<file path="src/rtl/muldiv_ctrl.sv">
// Iterative RV32M multiply/divide unit: a single shift-add or restoring
// shift-subtract step per cycle, with an immediate result for divide-by-zero
// and signed overflow, and a valid/ready handshake on request and response.
module muldiv_ctrl #(
  parameter int unsigned DataWidth = 32
) (
  input  logic                 clk_i,
  input  logic                 rst_ni,
  input  logic                 flush_i,
  input  logic                 req_valid_i,
  output logic                 req_ready_o,
  input  logic [2:0]           op_i,
  input  logic [DataWidth-1:0] src1_i,
  input  logic [DataWidth-1:0] src2_i,
  output logic                 rsp_valid_o,
  input  logic                 rsp_ready_i,
  output logic [DataWidth-1:0] result_o,
  output logic                 busy_o
);

  localparam int unsigned CntWidth = $clog2(DataWidth) + 1;
  localparam logic [CntWidth-1:0] LastStep = CntWidth'(DataWidth - 1);

  typedef enum logic [1:0] {IDLE, CALC, DONE} state_e;

  typedef enum logic [2:0] {
    OP_MUL    = 3'b000,
    OP_MULH   = 3'b001,
    OP_MULHSU = 3'b010,
    OP_MULHU  = 3'b011,
    OP_DIV    = 3'b100,
    OP_DIVU   = 3'b101,
    OP_REM    = 3'b110,
    OP_REMU   = 3'b111
  } op_e;

  state_e                 state;
  logic [CntWidth-1:0]    cnt;
  logic [2:0]             op_q;
  logic [DataWidth-1:0]   b_q;
  logic [2*DataWidth-1:0] acc_q;
  logic                   neg_q;
  logic                   neg_r;

  logic                   is_div;
  logic                   sign1;
  logic                   sign2;
  logic [DataWidth-1:0]   mag1;
  logic [DataWidth-1:0]   mag2;
  logic                   div_zero;
  logic                   div_ovf;
  logic                   bypass;
  logic [DataWidth-1:0]   bypass_res;

  logic [DataWidth:0]     mul_sum;
  logic [DataWidth:0]     div_shift;
  logic [DataWidth:0]     div_diff;
  logic [2*DataWidth-1:0] acc_next;
  logic [2*DataWidth-1:0] prod;
  logic [DataWidth-1:0]   quo;
  logic [DataWidth-1:0]   rem;
  logic [DataWidth-1:0]   final_res;

  assign req_ready_o = (state == IDLE);
  assign busy_o      = (state != IDLE);

  // Request decode: operand signs, magnitudes and the short-circuit cases.
  always_comb begin
    is_div   = op_i[2];
    sign1    = src1_i[DataWidth-1] &&
               ((op_i == OP_MULH) || (op_i == OP_MULHSU) ||
                (op_i == OP_DIV)  || (op_i == OP_REM));
    sign2    = src2_i[DataWidth-1] &&
               ((op_i == OP_MULH) || (op_i == OP_DIV) || (op_i == OP_REM));
    mag1     = sign1 ? (~src1_i + 1'b1) : src1_i;
    mag2     = sign2 ? (~src2_i + 1'b1) : src2_i;
    div_zero = is_div && (src2_i == '0);
    div_ovf  = ((op_i == OP_DIV) || (op_i == OP_REM)) &&
               (src1_i == {1'b1, {(DataWidth-1){1'b0}}}) && (src2_i == '1);
    bypass   = div_zero || div_ovf;
    if (op_i[1]) begin
      bypass_res = div_zero ? src1_i : '0;
    end else begin
      bypass_res = div_zero ? '1 : src1_i;
    end
  end

  // One iteration step and the sign-corrected result of the final step.
  // Multiply keeps {partial product, multiplier} in acc_q; divide keeps
  // {partial remainder, dividend/quotient} and shifts quotient bits in at the bottom.
  always_comb begin
    mul_sum   = {1'b0, acc_q[2*DataWidth-1:DataWidth]} +
                (acc_q[0] ? {1'b0, b_q} : '0);
    div_shift = acc_q[2*DataWidth-1:DataWidth-1];
    div_diff  = div_shift - {1'b0, b_q};
    if (!op_q[2]) begin
      acc_next = {mul_sum, acc_q[DataWidth-1:1]};
    end else if (!div_diff[DataWidth]) begin
      acc_next = {div_diff[DataWidth-1:0], acc_q[DataWidth-2:0], 1'b1};
    end else begin
      acc_next = {div_shift[DataWidth-1:0], acc_q[DataWidth-2:0], 1'b0};
    end
    prod = neg_q ? (~acc_next + 1'b1) : acc_next;
    quo  = acc_next[DataWidth-1:0];
    rem  = acc_next[2*DataWidth-1:DataWidth];
    if (!op_q[2]) begin
      final_res = (op_q == OP_MUL) ? prod[DataWidth-1:0]
                                   : prod[2*DataWidth-1:DataWidth];
    end else if (op_q[1]) begin
      final_res = neg_r ? (~rem + 1'b1) : rem;
    end else begin
      final_res = neg_q ? (~quo + 1'b1) : quo;
    end
  end

  // Control FSM and datapath registers; reset, then flush, take priority.
  always_ff @(posedge clk_i) begin
    if (!rst_ni) begin
      state       <= IDLE;
      cnt         <= '0;
      rsp_valid_o <= 1'b0;
      result_o    <= '0;
      op_q        <= '0;
      b_q         <= '0;
      acc_q       <= '0;
      neg_q       <= 1'b0;
      neg_r       <= 1'b0;
    end else if (flush_i) begin
      state       <= IDLE;
      cnt         <= '0;
      rsp_valid_o <= 1'b0;
    end else begin
      unique case (state)
        IDLE: begin
          if (req_valid_i) begin
            op_q  <= op_i;
            neg_q <= sign1 ^ sign2;
            neg_r <= sign1;
            cnt   <= '0;
            if (bypass) begin
              result_o    <= bypass_res;
              rsp_valid_o <= 1'b1;
              state       <= DONE;
            end else begin
              acc_q <= {{DataWidth{1'b0}}, (is_div ? mag1 : mag2)};
              b_q   <= is_div ? mag2 : mag1;
              state <= CALC;
            end
          end
        end
        CALC: begin
          acc_q <= acc_next;
          cnt   <= cnt + CntWidth'(1);
          if (cnt == LastStep) begin
            result_o    <= final_res;
            rsp_valid_o <= 1'b1;
            state       <= DONE;
          end
        end
        DONE: begin
          if (rsp_ready_i) begin
            rsp_valid_o <= 1'b0;
            state       <= IDLE;
          end
        end
        default: state <= IDLE;
      endcase
    end
  end

endmodule
</file>
<file path="config.mk">
export PLATFORM = asap7
export DESIGN_NAME = muldiv_ctrl
export DESIGN_NICKNAME = d
export VERILOG_FILES = /design/src/rtl/muldiv_ctrl.sv
export SDC_FILE = /design/constraint.sdc
export NUM_CORES = 1
export LEC_CHECK = 0
export ABC_CLOCK_PERIOD_IN_PS = 1010
export BUFFER_PORTS_ARGS = -buffer_cell BUFx4_ASAP7_75t_R
export CAP_MARGIN = 30
export CORE_AREA = 1 1 33.6 33.8
export CORNER = TC
export CTS_BUF_LIST = BUFx4_ASAP7_75t_R BUFx8_ASAP7_75t_R
export DETAILED_ROUTE_END_ITERATION = 7
export DIE_AREA = 0 0 34.6 34.8
export PLACE_DENSITY = 0.45
export SLEW_MARGIN = 0
export SYNTH_ARGS = -nofsm -noshare
export SYNTH_HDL_FRONTEND = slang
export SYNTH_SLANG_ARGS = --single-unit
</file>
<file path="constraint.sdc">
# times in ps, capacitances in fF
create_clock -name clk_i -period 1010 [get_ports clk_i]
set_input_delay 151.5 -clock clk_i [delete_from_list [all_inputs] [get_ports clk_i]]
set_output_delay 151.5 -clock clk_i [all_outputs]
set_load 10 [all_outputs]
</file>
==> results of run 1 <==
-- worst paths after layout --
check,endpoint
hold / removal,result_o[4]
setup reg to reg,result_o[31]
setup / recovery,result_o[31]
hold reg to reg,result_o[4]
-- sequential cells by signal, summed over array words and instances, names as in the netlist --
register,flops
acc_q,64
b_q,32
result_o,32
cnt,6
op_q,3
state,2
neg_q,1
neg_r,1
rsp_valid_o,1
-- worst register-to-register path, delay by kind of cell, from the launching register on --
family / cells / stage delay, ps
AO/OA/AOI/OAI: 8 / 328
XOR/XNOR: 1 / 75
adder cells (fa/ha/maj): 3 / 94
buffers and inverters: 2 / 60
flip-flops: 1 / 66
AND/OR/NAND/NOR: 4 / 198
-- layout by cell type (no fill, tap or decap), drive strengths merged, types with 8 or more instances in the layout --
master  instances
NOR3           14
BUF           160
XNOR2         205
OAI21          42
AO31           17
NAND3          18
NAND2         171
AND5           19
XOR2           45
AOI211         20
OA31           17
OA22            8
AO21          279
AND3          113
AND2          223
OR2            75
AND4           67
AO33            9
AO22           28
OAI22          23
OA21          148
OA211         156
AO32           37
AO221          32
AOI21          49
INV           181
OR3           135
MAJ            66
DFFHQN        142
OR4            57
OR5            33
NOR2          114
-- cells by family after synthesis --
| family | Yosys count | share of synthesized area (%) |
|---|---|---|
| and+or+nand+nor | 1039 | 30.63 |
| adders and majority gates | 68 | 2.877 |
| xor gates and xnor gates | 250 | 12.72 |
| DFF | 142 | 13.14 |
| AOI/OAI and AO/OA | 892 | 32.67 |
| buffers and inverters | 409 | 7.952 |
-- synthesized netlist by cell type, drive strengths merged (66+ instances only) --
library cell  number  share of area (%)
AND4              67                2.2
INV              169                2.3
OR3              135                3.7
MAJ               66                2.7
DFFHQN           142                 13
OA21             148                4.8
NOR2             114                3.2
AND3             113                3.1
OA211            156                5.8
XNOR2            205                 10
AO21             279                7.7
NAND2            171                4.7
BUF              240                5.6
AND2             223                6.2
OR2               75                2.1
-- final cells by class --
class | instances | area [um2]
timing repair buffer | 142 | 14.96
fill | 5127 | 737.5
sequential | 142 | 41.48
inverter | 169 | 7.421
clock buffer | 18 | 3.149
tap | 303 | 8.835
clock inverter | 14 | 1.764
multi-input combinational | 2249 | 248.7
-- power by group --
part           internal (mW)  leakage, nW  switching, mW
Sequential             0.177         31.8         0.0178
Combinational          0.165          271          0.200
Clock                 0.0679         5.92         0.0815
-- routing by layer --
metal / track usage [%] / vias to the layer above / wire, um
M2: 26.42 / 16290 / 4676
M7: 0 / - / 0
M3: 23.38 / 1816 / 5880
M4: 2.604 / 170 / 947
M1: - / 9971 / -
M5: 1.899 / 4 / 243
M6: 0 / 0 / 2
==> summary.txt, run 1 <==
Status
  • Status: complete, no violations

Floorplanning
  • Top Ports: 107
  • Std-Cell Rows: 121
  • Die Height: 34.80 um
  • Starting Density: 29.63%
  • Die Span X: 34.60 um
  • Placeable Area: 1064 um2
  • Die Area: 1204 um2

Critical path
  • CP max FO: 21
  • Slowest-stage cell, CP: XNOR2x2
  • WP buf/inv: 2
  • Worst path arrival time: 895 ps
  • RR Startpoint: b_q[0]
  • Critical Path Source Type: flop
  • FF-to-FF setup slack: 175 ps
  • Crit-path leading delay family: compound AO/OA/AOI/OAI gates
  • CP Capture Type: flop
  • R2R cell count: 18
  • CP max stage delay: 74 ps
  • Worst path cell trace: INVx1 -> AND2x2 -> FAx1 -> MAJx2 -> MAJx2 -> AO21x1 -> AO221x1 -> AOI211x1 -> BUFx3 -> XNOR2x2 -> OA21x2 -> AO22x1 -> AND4x1 -> AND4x1 -> AND5x1 -> AO221x1 -> OA22x2 -> OA21x2
  • Setup CP Type: reg -> reg
  • CP startpoint: b_q[0]
  • Critical path depth: 18
  • Critical path required time: 1069 ps

Timing
  • Max Clk Rate: 1.197 GHz
  • Min Tclk post-route: 835.4 ps
  • Final period utilization: 82.72%
  • Final Hold Vio Count: 0
  • Setup WS post-layout: 174.6 ps
  • Final Setup Violations: 0
  • RSZ-0062 raised after global routing: no
  • Final hold slack: 60.24 ps
  • Slew of the pin with the lowest slew margin: 286.3 ps
  • Max-Slew Margin vs Limit: 10.52%
  • Setup Skew: 8.155 ps
  • Pins Over Slew Limit: 0
  • Setup TNS: 0 ps

Power and ir drop
  • Pwr Density: 2175 nW/um2
  • Maximum VDD drop: 0.9097 mV
  • Leakage: 308.4 nW
  • Pwr Total: 709.7 uW

Placed design
  • Placed cell count: 3005
  • PortBufs: 106
  • Hpwl dp: 9.107 mm
  • GPL Wtd Cong: 0.6233
  • Placed cell area: 321.4 um2
  • Pre-CTS WS: 146.4 ps

Synthesis
  • Sequential share of the synthesized area: 13.14%
  • Seq cells post-synth: 142
  • Ys flop type: DFFHQNx1
  • Yosys cell types: 41
  • Post-synth ARST share: 0%
  • Avg Inst Size Synth: 0.1126 um2
  • Warnings from Yosys: 1
  • Synthesized instance count: 2800
  • Cell area after synthesis: 315.2 um2
  • Syn Nets: 2874

Global routing
  • First-pass GRT wire length: 16.21 mm
  • Vias in the first global route: 23690
  • Total gr overflow: 0
  • Gr usage total: 11.23%
  • Largest net degree at the start of global routing: 122

Drt
  • WL/cell: 3.869 um
  • Routed Antenna Nets: 0
  • DRC: 0
  • Routed wire length: 11.75 mm
  • Via count: 28250
  • DRT Pass-1 Iters: 4
  • Number of DRC markers in iteration 0: 637
  • DR vias/cell: 9.303

Clock network
  • CTS tree: built
  • CTS Root Cell: BUFx8
  • Post-CTS setup buffer count: 0
  • Max H-tree Level: 4
  • Post_cts resized: 0
  • Clk sink count: 142
  • CTS buffer count: 17
  • # hold bufs at CTS: 0
  • Clock Latency Late Sink: 74 ps
  • Clock slew at reported path FFs: 18 ps
  • Bufs on Longest Clock Path: 2

Worst hold path
  • Hold Startpoint: result_o[4]
  • Tightest Hold Check Type: reg -> reg
  • Hold path depth: 1

Final layout
  • Nets: 2795
  • Post-route cell area: 326.3 um2
  • Fin cells: 3037
  • P&R area growth vs syn: 3.534%
  • Core Util, Final: 30.67%
  • Share of cells above drive strength 1: 42.57%
  • Antenna Cells: 0

Run
  • Number of max-cap violations: 0
(Power assumes the default switching activity.)
==> inputs of run 2 (changes only) <==
Settings changed: ABC_CLOCK_PERIOD_IN_PS 1010 to 851.
Clock period 1010 ps to 851 ps, I/O delays scaled along.
==> summary.txt, run 2 (synthesis gave the netlist of run 1 again) <==
Worst hold path
  • Tightest Hold Check Type: reg -> reg (unchanged)
  • Hold path depth: 1 (unchanged)

Placed design
  • PortBufs: 106 (unchanged)
  • Pre-CTS WS: 46.64 ps (was 146.4 ps)
  • GPL Wtd Cong: 0.6221 (was 0.6233)
  • Hpwl dp: 9.167 mm (was 9.107 mm)

Critical path
  • Critical path required time: 911 ps (was 1069 ps)
  • R2R cell count: 16 (was 18)
  • Critical Path Source Type: flop (unchanged)
  • CP max FO: 103 (was 21)
  • Worst path arrival time: 879 ps (was 895 ps)
  • Setup CP Type: reg -> reg (unchanged)
  • CP Capture Type: flop (unchanged)

Final layout
  • Fillers: 5091 (was 5127)
  • Top Registers: acc_q (64), b_q (32), result_o (32) (unchanged)
  • Commonest non-fill, non-tap cells in the layout: 279 x AO21x1, 223 x AND2x2, 205 x XNOR2x2, 171 x NAND2x1, 168 x INVx1 (unchanged)
  • Commonest non-fill, non-tap cell in the layout: AO21x1 (unchanged)
  • Most flop-heavy register: acc_q (unchanged)
  • Share of cells above drive strength 1: 43.75% (was 42.57%)
  • P&R area growth vs syn: 4.969% (was 3.534%)
  • Antenna Cells: 0 (unchanged)
  • Nets: 2852 (was 2795)
  • Core Util, Final: 31.10% (was 30.67%)
  • Number of flip-flops in the largest register: 64 (unchanged)

Floorplanning
  • Top Ports: 107 (unchanged)
  • Std-Cell Rows: 121 (unchanged)
  • Placeable Area: 1064 um2 (unchanged)
  • Die Area: 1204 um2 (unchanged)
  • Starting Density: 29.63% (unchanged)
  • Die Height: 34.80 um (unchanged)
  • Die Span X: 34.60 um (unchanged)

Timing
  • Pins Over Slew Limit: 59 (was 0)
  • Final Hold Vio Count: 0 (unchanged)
  • Final period utilization: 96.22% (was 82.72%)
  • Min Tclk post-route: 818.8 ps (was 835.4 ps)
  • Max-Slew Margin vs Limit: -23.06% (was 10.52%)
  • Final Setup Violations: 0 (unchanged)
  • Slew of the pin with the lowest slew margin: 393.8 ps (was 286.3 ps)
  • Setup Skew: 9.416 ps (was 8.155 ps)
  • RSZ-0062 raised after global routing: no (unchanged)
  • Setup TNS: 0 ps (unchanged)
  • Setup WS post-layout: 32.17 ps (was 174.6 ps)
  • Final hold slack: 62.46 ps (was 60.24 ps)
  • Max Clk Rate: 1.221 GHz (was 1.197 GHz)

Global routing
  • Vias in the first global route: 24050 (was 23690)
  • First-pass GRT wire length: 16.34 mm (was 16.21 mm)
  • Gr usage total: 11.30% (was 11.23%)
  • Largest net degree at the start of global routing: 104 (was 122)
  • Total gr overflow: 0 (unchanged)

Drt
  • Routed Antenna Nets: 0 (unchanged)
  • Number of DRC markers in iteration 0: 705 (was 637)
  • DRT Pass-1 Iters: 4 (unchanged)
  • Routed wire length: 11.78 mm (was 11.75 mm)
  • DR vias/cell: 9.196 (was 9.303)
  • Via count: 28450 (was 28250)
  • WL/cell: 3.808 um (was 3.869 um)
  • DRC: 0 (unchanged)

Status
  • Failing checks: slew limit
  • Status: complete, but fails checks (was complete, no violations)

Clock network
  • # hold bufs at CTS: 0 (unchanged)
  • Post-CTS setup buffer count: 0 (unchanged)
  • Bufs on Longest Clock Path: 2 (unchanged)
  • Clock Latency Late Sink: 75 ps (was 74 ps)
  • CTS Root Cell: BUFx8 (unchanged)
  • CTS tree: built (unchanged)
  • Post_cts resized: 0 (unchanged)
  • CTS buffer count: 17 (unchanged)
  • Clk sink count: 142 (unchanged)
  • Max H-tree Level: 4 (unchanged)
  • Clock slew at reported path FFs: 21 ps (was 18 ps)

Power and ir drop
  • Maximum VDD drop: 1.152 mV (was 0.9097 mV)
  • Pwr Density: 2541 nW/um2 (was 2175 nW/um2)
  • Leakage: 318.6 nW (was 308.4 nW)

Run
  • Number of max-cap violations: 0 (unchanged)
[run 2: cell types whose count changed in the layout (fill, tap and decap cells not counted), sizes merged]
cell	previous run	this run
CKINVDC	2	1
BUF	160	218
[run 2: through the flow]
stage / power, mW / std cells / cell area (um2)
floorplan: 0.5880 / 2800 / 315.2
global placement: 0.6692 / 3061 / 325.9
detailed placement: 0.6705 / 3062 / 326.3
CTS: 0.8375 / 3094 / 330.8
global route: 0.8628 / 3094 / 330.8
finish: 0.8405 / 3094 / 330.8
[run 2: layer usage]
layer	global-route usage [%]	vias up	wire length (um)
M1	-	10090	-
M2	26.20	16380	4617
M3	23.83	1823	5945
M4	2.884	167	1009
M5	1.667	0	210
M6	0	0	0
M7	0	-	0
[run 2: final cells by class]
| cell class | count | area (um2) | area share (%) |
|---|---|---|---|
| multi-input cells | 2249 | 248.7 | 75.17 |
| flip-flops and latches | 142 | 41.48 | 12.54 |
| repair buffers | 199 | 19.89 | 6.011 |
| well taps | 303 | 8.835 | 2.671 |
| inverters | 169 | 7.421 | 2.243 |
| clock buffers | 19 | 3.178 | 0.9608 |
| clock inverters | 13 | 1.327 | 0.4011 |
[run 2: worst max-delay path, stage by stage, from the launching register on]
cell	delay (ps)
DFFHQNx3	75
BUFx6f	37
BUFx3	98
OR5x1	54
AND3x1	27
OR2x2	31
NOR2x1	13
NAND2x1	8
OA211x2	39
XNOR2x2	31
OA211x2	27
AND4x1	62
AND4x1	49
AND5x1	43
AO221x1	28
OA22x2	29
OA21x2	24
[run 2: final timing paths]
kind,startpoint,endpoint,slack (ps)
min,result_o[4],result_o[4],62
max reg2reg,acc_q[0],result_o[31],32
min reg2reg,result_o[4],result_o[4],62
max,acc_q[0],result_o[31],32
[run 2: power breakdown]
group          internal (mW)  leakage [nW]  total [mW]  switching (mW)
logic                  0.200           281       0.444           0.244
clock network         0.0788          5.59       0.172          0.0928
registers              0.210          31.8       0.225          0.0147
==> inputs of run 3 (changes only) <==
Settings changed: ABC_AREA from default to 1, CORE_AREA 1 1 33.6 33.8 to 1 1 39.2 31.8, DIE_AREA 0 0 34.6 34.8 to 0 0 40.2 32.8.
==> summary.txt, run 3 <==
Synthesis
  • Area contributors post-synth: AOI21x1 13%, DFFHQNx1 12%, NAND2x1 10%, NOR2x1 9.5%, OAI21x1 8.9% (was DFFHQNx1 13%, XNOR2x2 10%, AO21x1 7.7%, AND2x2 6.2%, OA211x2 5.8%)
  • Most instantiated cells after synthesis: 411 x INVx1, 401 x NAND2x1, 399 x AOI21x1 (was 279 x AO21x1, 228 x BUFx2, 223 x AND2x2)
  • Avg Inst Size Synth: 0.1049 um2 (was 0.1126 um2)
  • Post-synth ARST share: 0% (unchanged)
  • Seq cells post-synth: 142 (unchanged)
  • Sequential share of the synthesized area: 11.91% (was 13.14%)
  • Ys flop type: DFFHQNx1 (unchanged)
  • Yosys top cell by area: AOI21x1 (was DFFHQNx1)
  • Count leader, synth: INVx1 (was AO21x1)
  • Share of the synthesized area in the top cell type: 13.39% (was 13.14%)
  • Yosys cell types: 46 (was 41)
  • Synthesized instance count: 3315 (was 2800)
  • Warnings from Yosys: 1 (unchanged)
  • Syn Nets: 3389 (was 2874)
  • Cell area after synthesis: 347.6 um2 (was 315.2 um2)

Power and ir drop
  • Pwr Total: 911.8 uW (was 840.5 uW)
  • Leakage: 334.8 nW (was 318.6 nW)
  • Maximum VDD drop: 1.210 mV (was 1.152 mV)
  • Pwr Density: 2514 nW/um2 (was 2541 nW/um2)

Global routing
  • Gr usage total: 11.37% (was 11.30%)
  • Vias in the first global route: 24260 (was 24050)
  • Largest net degree at the start of global routing: 96 (was 104)
  • First-pass GRT wire length: 17.41 mm (was 16.34 mm)
  • Total gr overflow: 0 (unchanged)

Clock network
  • Post-CTS setup buffer count: 0 (unchanged)
  • CTS Root Cell: BUFx8 (unchanged)
  • Clock Latency Late Sink: 76 ps (was 75 ps)
  • Post_cts resized: 0 (unchanged)
  • Clk sink count: 142 (unchanged)
  • CTS tree: built (unchanged)
  • Bufs on Longest Clock Path: 2 (unchanged)
  • CTS buffer count: 17 (unchanged)
  • Clock slew at reported path FFs: 20 ps (was 21 ps)
  • Max H-tree Level: 4 (unchanged)
  • # hold bufs at CTS: 0 (unchanged)

Final layout
  • Most flop-heavy register: acc_q (unchanged)
  • Number of flip-flops in the largest register: 64 (unchanged)
  • Fin cells: 3614 (was 3094)
  • Share of cells above drive strength 1: 24.68% (was 43.75%)
  • Top Registers: acc_q (64), b_q (32), result_o (32) (unchanged)
  • Nets: 3392 (was 2852)
  • Commonest non-fill, non-tap cells in the layout: 406 x INVx1, 401 x NAND2x1, 399 x AOI21x1, 376 x NOR2x1, 298 x AO21x1 (was 279 x AO21x1, 223 x AND2x2, 205 x XNOR2x2, 171 x NAND2x1, 168 x INVx1)
  • Commonest non-fill, non-tap cell in the layout: INVx1 (was AO21x1)
  • P&R area growth vs syn: 4.341% (was 4.969%)
  • Fillers: 5935 (was 5091)
  • Antenna Cells: 0 (unchanged)
  • Core Util, Final: 31.18% (was 31.10%)

Drt
  • DRC: 0 (unchanged)
  • WL/cell: 3.526 um (was 3.808 um)
  • DR vias/cell: 8.142 (was 9.196)
  • Routed Antenna Nets: 0 (unchanged)
  • Routed wire length: 12.74 mm (was 11.78 mm)
  • Via count: 29430 (was 28450)
  • DRT Pass-1 Iters: 4 (unchanged)
  • Number of DRC markers in iteration 0: 591 (was 705)

Critical path
  • CP Capture Type: flop (unchanged)
  • R2R cell count: 23 (was 16)
  • Critical path required time: 918 ps (was 911 ps)
  • Reg2reg end: result_o[31] (unchanged)
  • CP max FO: 13 (was 103)
  • RR Startpoint: b_q[14] (was acc_q[0])
  • Worst path arrival time: 800 ps (was 879 ps)
  • Critical Path Source Type: flop (unchanged)
  • CP startpoint: b_q[14] (was acc_q[0])
  • FF-to-FF setup slack: 118 ps (was 32 ps)
  • Setup CP Type: reg -> reg (unchanged)

Timing
  • Max Clk Rate: 1.365 GHz (was 1.221 GHz)
  • Setup WS post-layout: 118.2 ps (was 32.17 ps)
  • Final Setup Violations: 0 (unchanged)
  • Final Hold Vio Count: 0 (unchanged)
  • Setup Skew: 7.180 ps (was 9.416 ps)
  • Pins Over Slew Limit: 0 (was 59)
  • Setup TNS: 0 ps (unchanged)
  • Max-Slew Margin vs Limit: 27.01% (was -23.06%)
  • Final period utilization: 86.10% (was 96.22%)
  • Min Tclk post-route: 732.8 ps (was 818.8 ps)
  • Slew of the pin with the lowest slew margin: 233.6 ps (was 393.8 ps)
  • RSZ-0062 raised after global routing: no (unchanged)

Status
  • Status: complete, no violations (was complete, but fails checks)

Worst hold path
  • Tightest Hold Check Type: reg -> reg (unchanged)
  • Hold Crit Endpoint: acc_q[0] (was result_o[4])
  • Hold path depth: 1 (unchanged)
  • Hold Startpoint: acc_q[0] (was result_o[4])

Run
  • Number of max-cap violations: 0 (unchanged)

Floorplanning
  • Die Span X: 40.20 um (was 34.60 um)
  • Std-Cell Rows: 113 (was 121)
  • Die Area: 1319 um2 (was 1204 um2)
  • Placeable Area: 1163 um2 (was 1064 um2)
  • Die Height: 32.80 um (was 34.80 um)
  • Starting Density: 29.89% (was 29.63%)
  • Top Ports: 107 (unchanged)

Placed design
  • Hpwl dp: 10.67 mm (was 9.167 mm)
  • Placed cell count: 3582 (was 3062)
  • GPL Wtd Cong: 0.6456 (was 0.6221)
  • Pre-CTS WS: 90.31 ps (was 46.64 ps)
  • PortBufs: 106 (unchanged)
## run 3: cell types whose count changed in the layout (fill, tap and decap cells not counted), sizes merged, moves of 107 or more
cell / delta
OAI21: +222
OR3: -107
OA211: -133
AOI21: +350
XNOR2: -168
XOR2: +113
INV: +265
NOR2: +285
NAND2: +260
## run 3: routing by layer
layer | wire length (um) | GRT usage (%) | vias to the layer above
M3 | 5176 | 18.90 | 1677
M4 | 1401 | 4.590 | 121
M1 | - | - | 10800
M6 | 1 | 0 | 0
M2 | 6020 | 31.23 | 16830
M5 | 144 | 1.205 | 4
M7 | 0 | 0 | -
## run 3: metrics by stage
stage | cell area [um2] | hold WS, ps
floorplan | 347.6 | 56.64
global placement | 356.6 | 57.92
detailed placement | 356.6 | 56.37
CTS | 362.7 | 59.06
global route | 362.7 | 60.56
finish | 362.7 | 58.53
## run 3: report_power, final
part,switching (mW),total (mW),internal [mW]
sequential,0.0173,0.228,0.211
combinational,0.309,0.497,0.187
clock,0.107,0.187,0.0805
## run 3: worst max path at each step
stage / end / slack [ps] / depth (start not counted)
floorplan: result_o[0] / 239 / 18
detailed placement: result_o[2] / 90 / 19
finish: result_o[31] / 118 / 23
global placement: acc_q[45] / 98 / 19
global route: result_o[31] / 90 / 25
CTS: result_o[31] / 131 / 25
## run 3: cell families after synthesis
group | Yosys count | synth area share [%]
compound gates | 1165 | 36.26
flops | 142 | 11.91
simple gates | 1195 | 32.29
xor+xnor | 195 | 9.051
fa+ha+maj | 17 | 0.6836
buf+inv | 601 | 9.810
## run 3: cell type report
type | instances | area, um2 | share of cell area (%)
clock inverters | 15 | 3.193 | 0.8803
flip-flops and latches | 142 | 41.47 | 11.43
inverters | 438 | 19.77 | 5.451
clock buffers | 17 | 2.974 | 0.8200
repair buffers | 147 | 14.93 | 4.116
multi-input cells | 2572 | 272.1 | 75.03
well taps | 283 | 8.252 | 2.275
## run 3: critical path: stages, from the launching register on
cell and delay [ps]:
DFFHQNx1 85, INVx1 33, NOR2x1 29, OAI21x1 31, INVx1 17, AOI21x1 23
OAI21x1 28, OAI21x1 39, NAND3x2 23, NAND2x2 46, BUFx3 48, AOI21x1 15
AOI21x1 54, NOR2x2 39, NAND2x2 27, NOR2x2 22, NAND2x2 25, NAND2x2 19
INVx2 18, NOR3x1 17, OAI21x1 20, AOI21x1 16, NAND2x1 18, AOI21x1 11
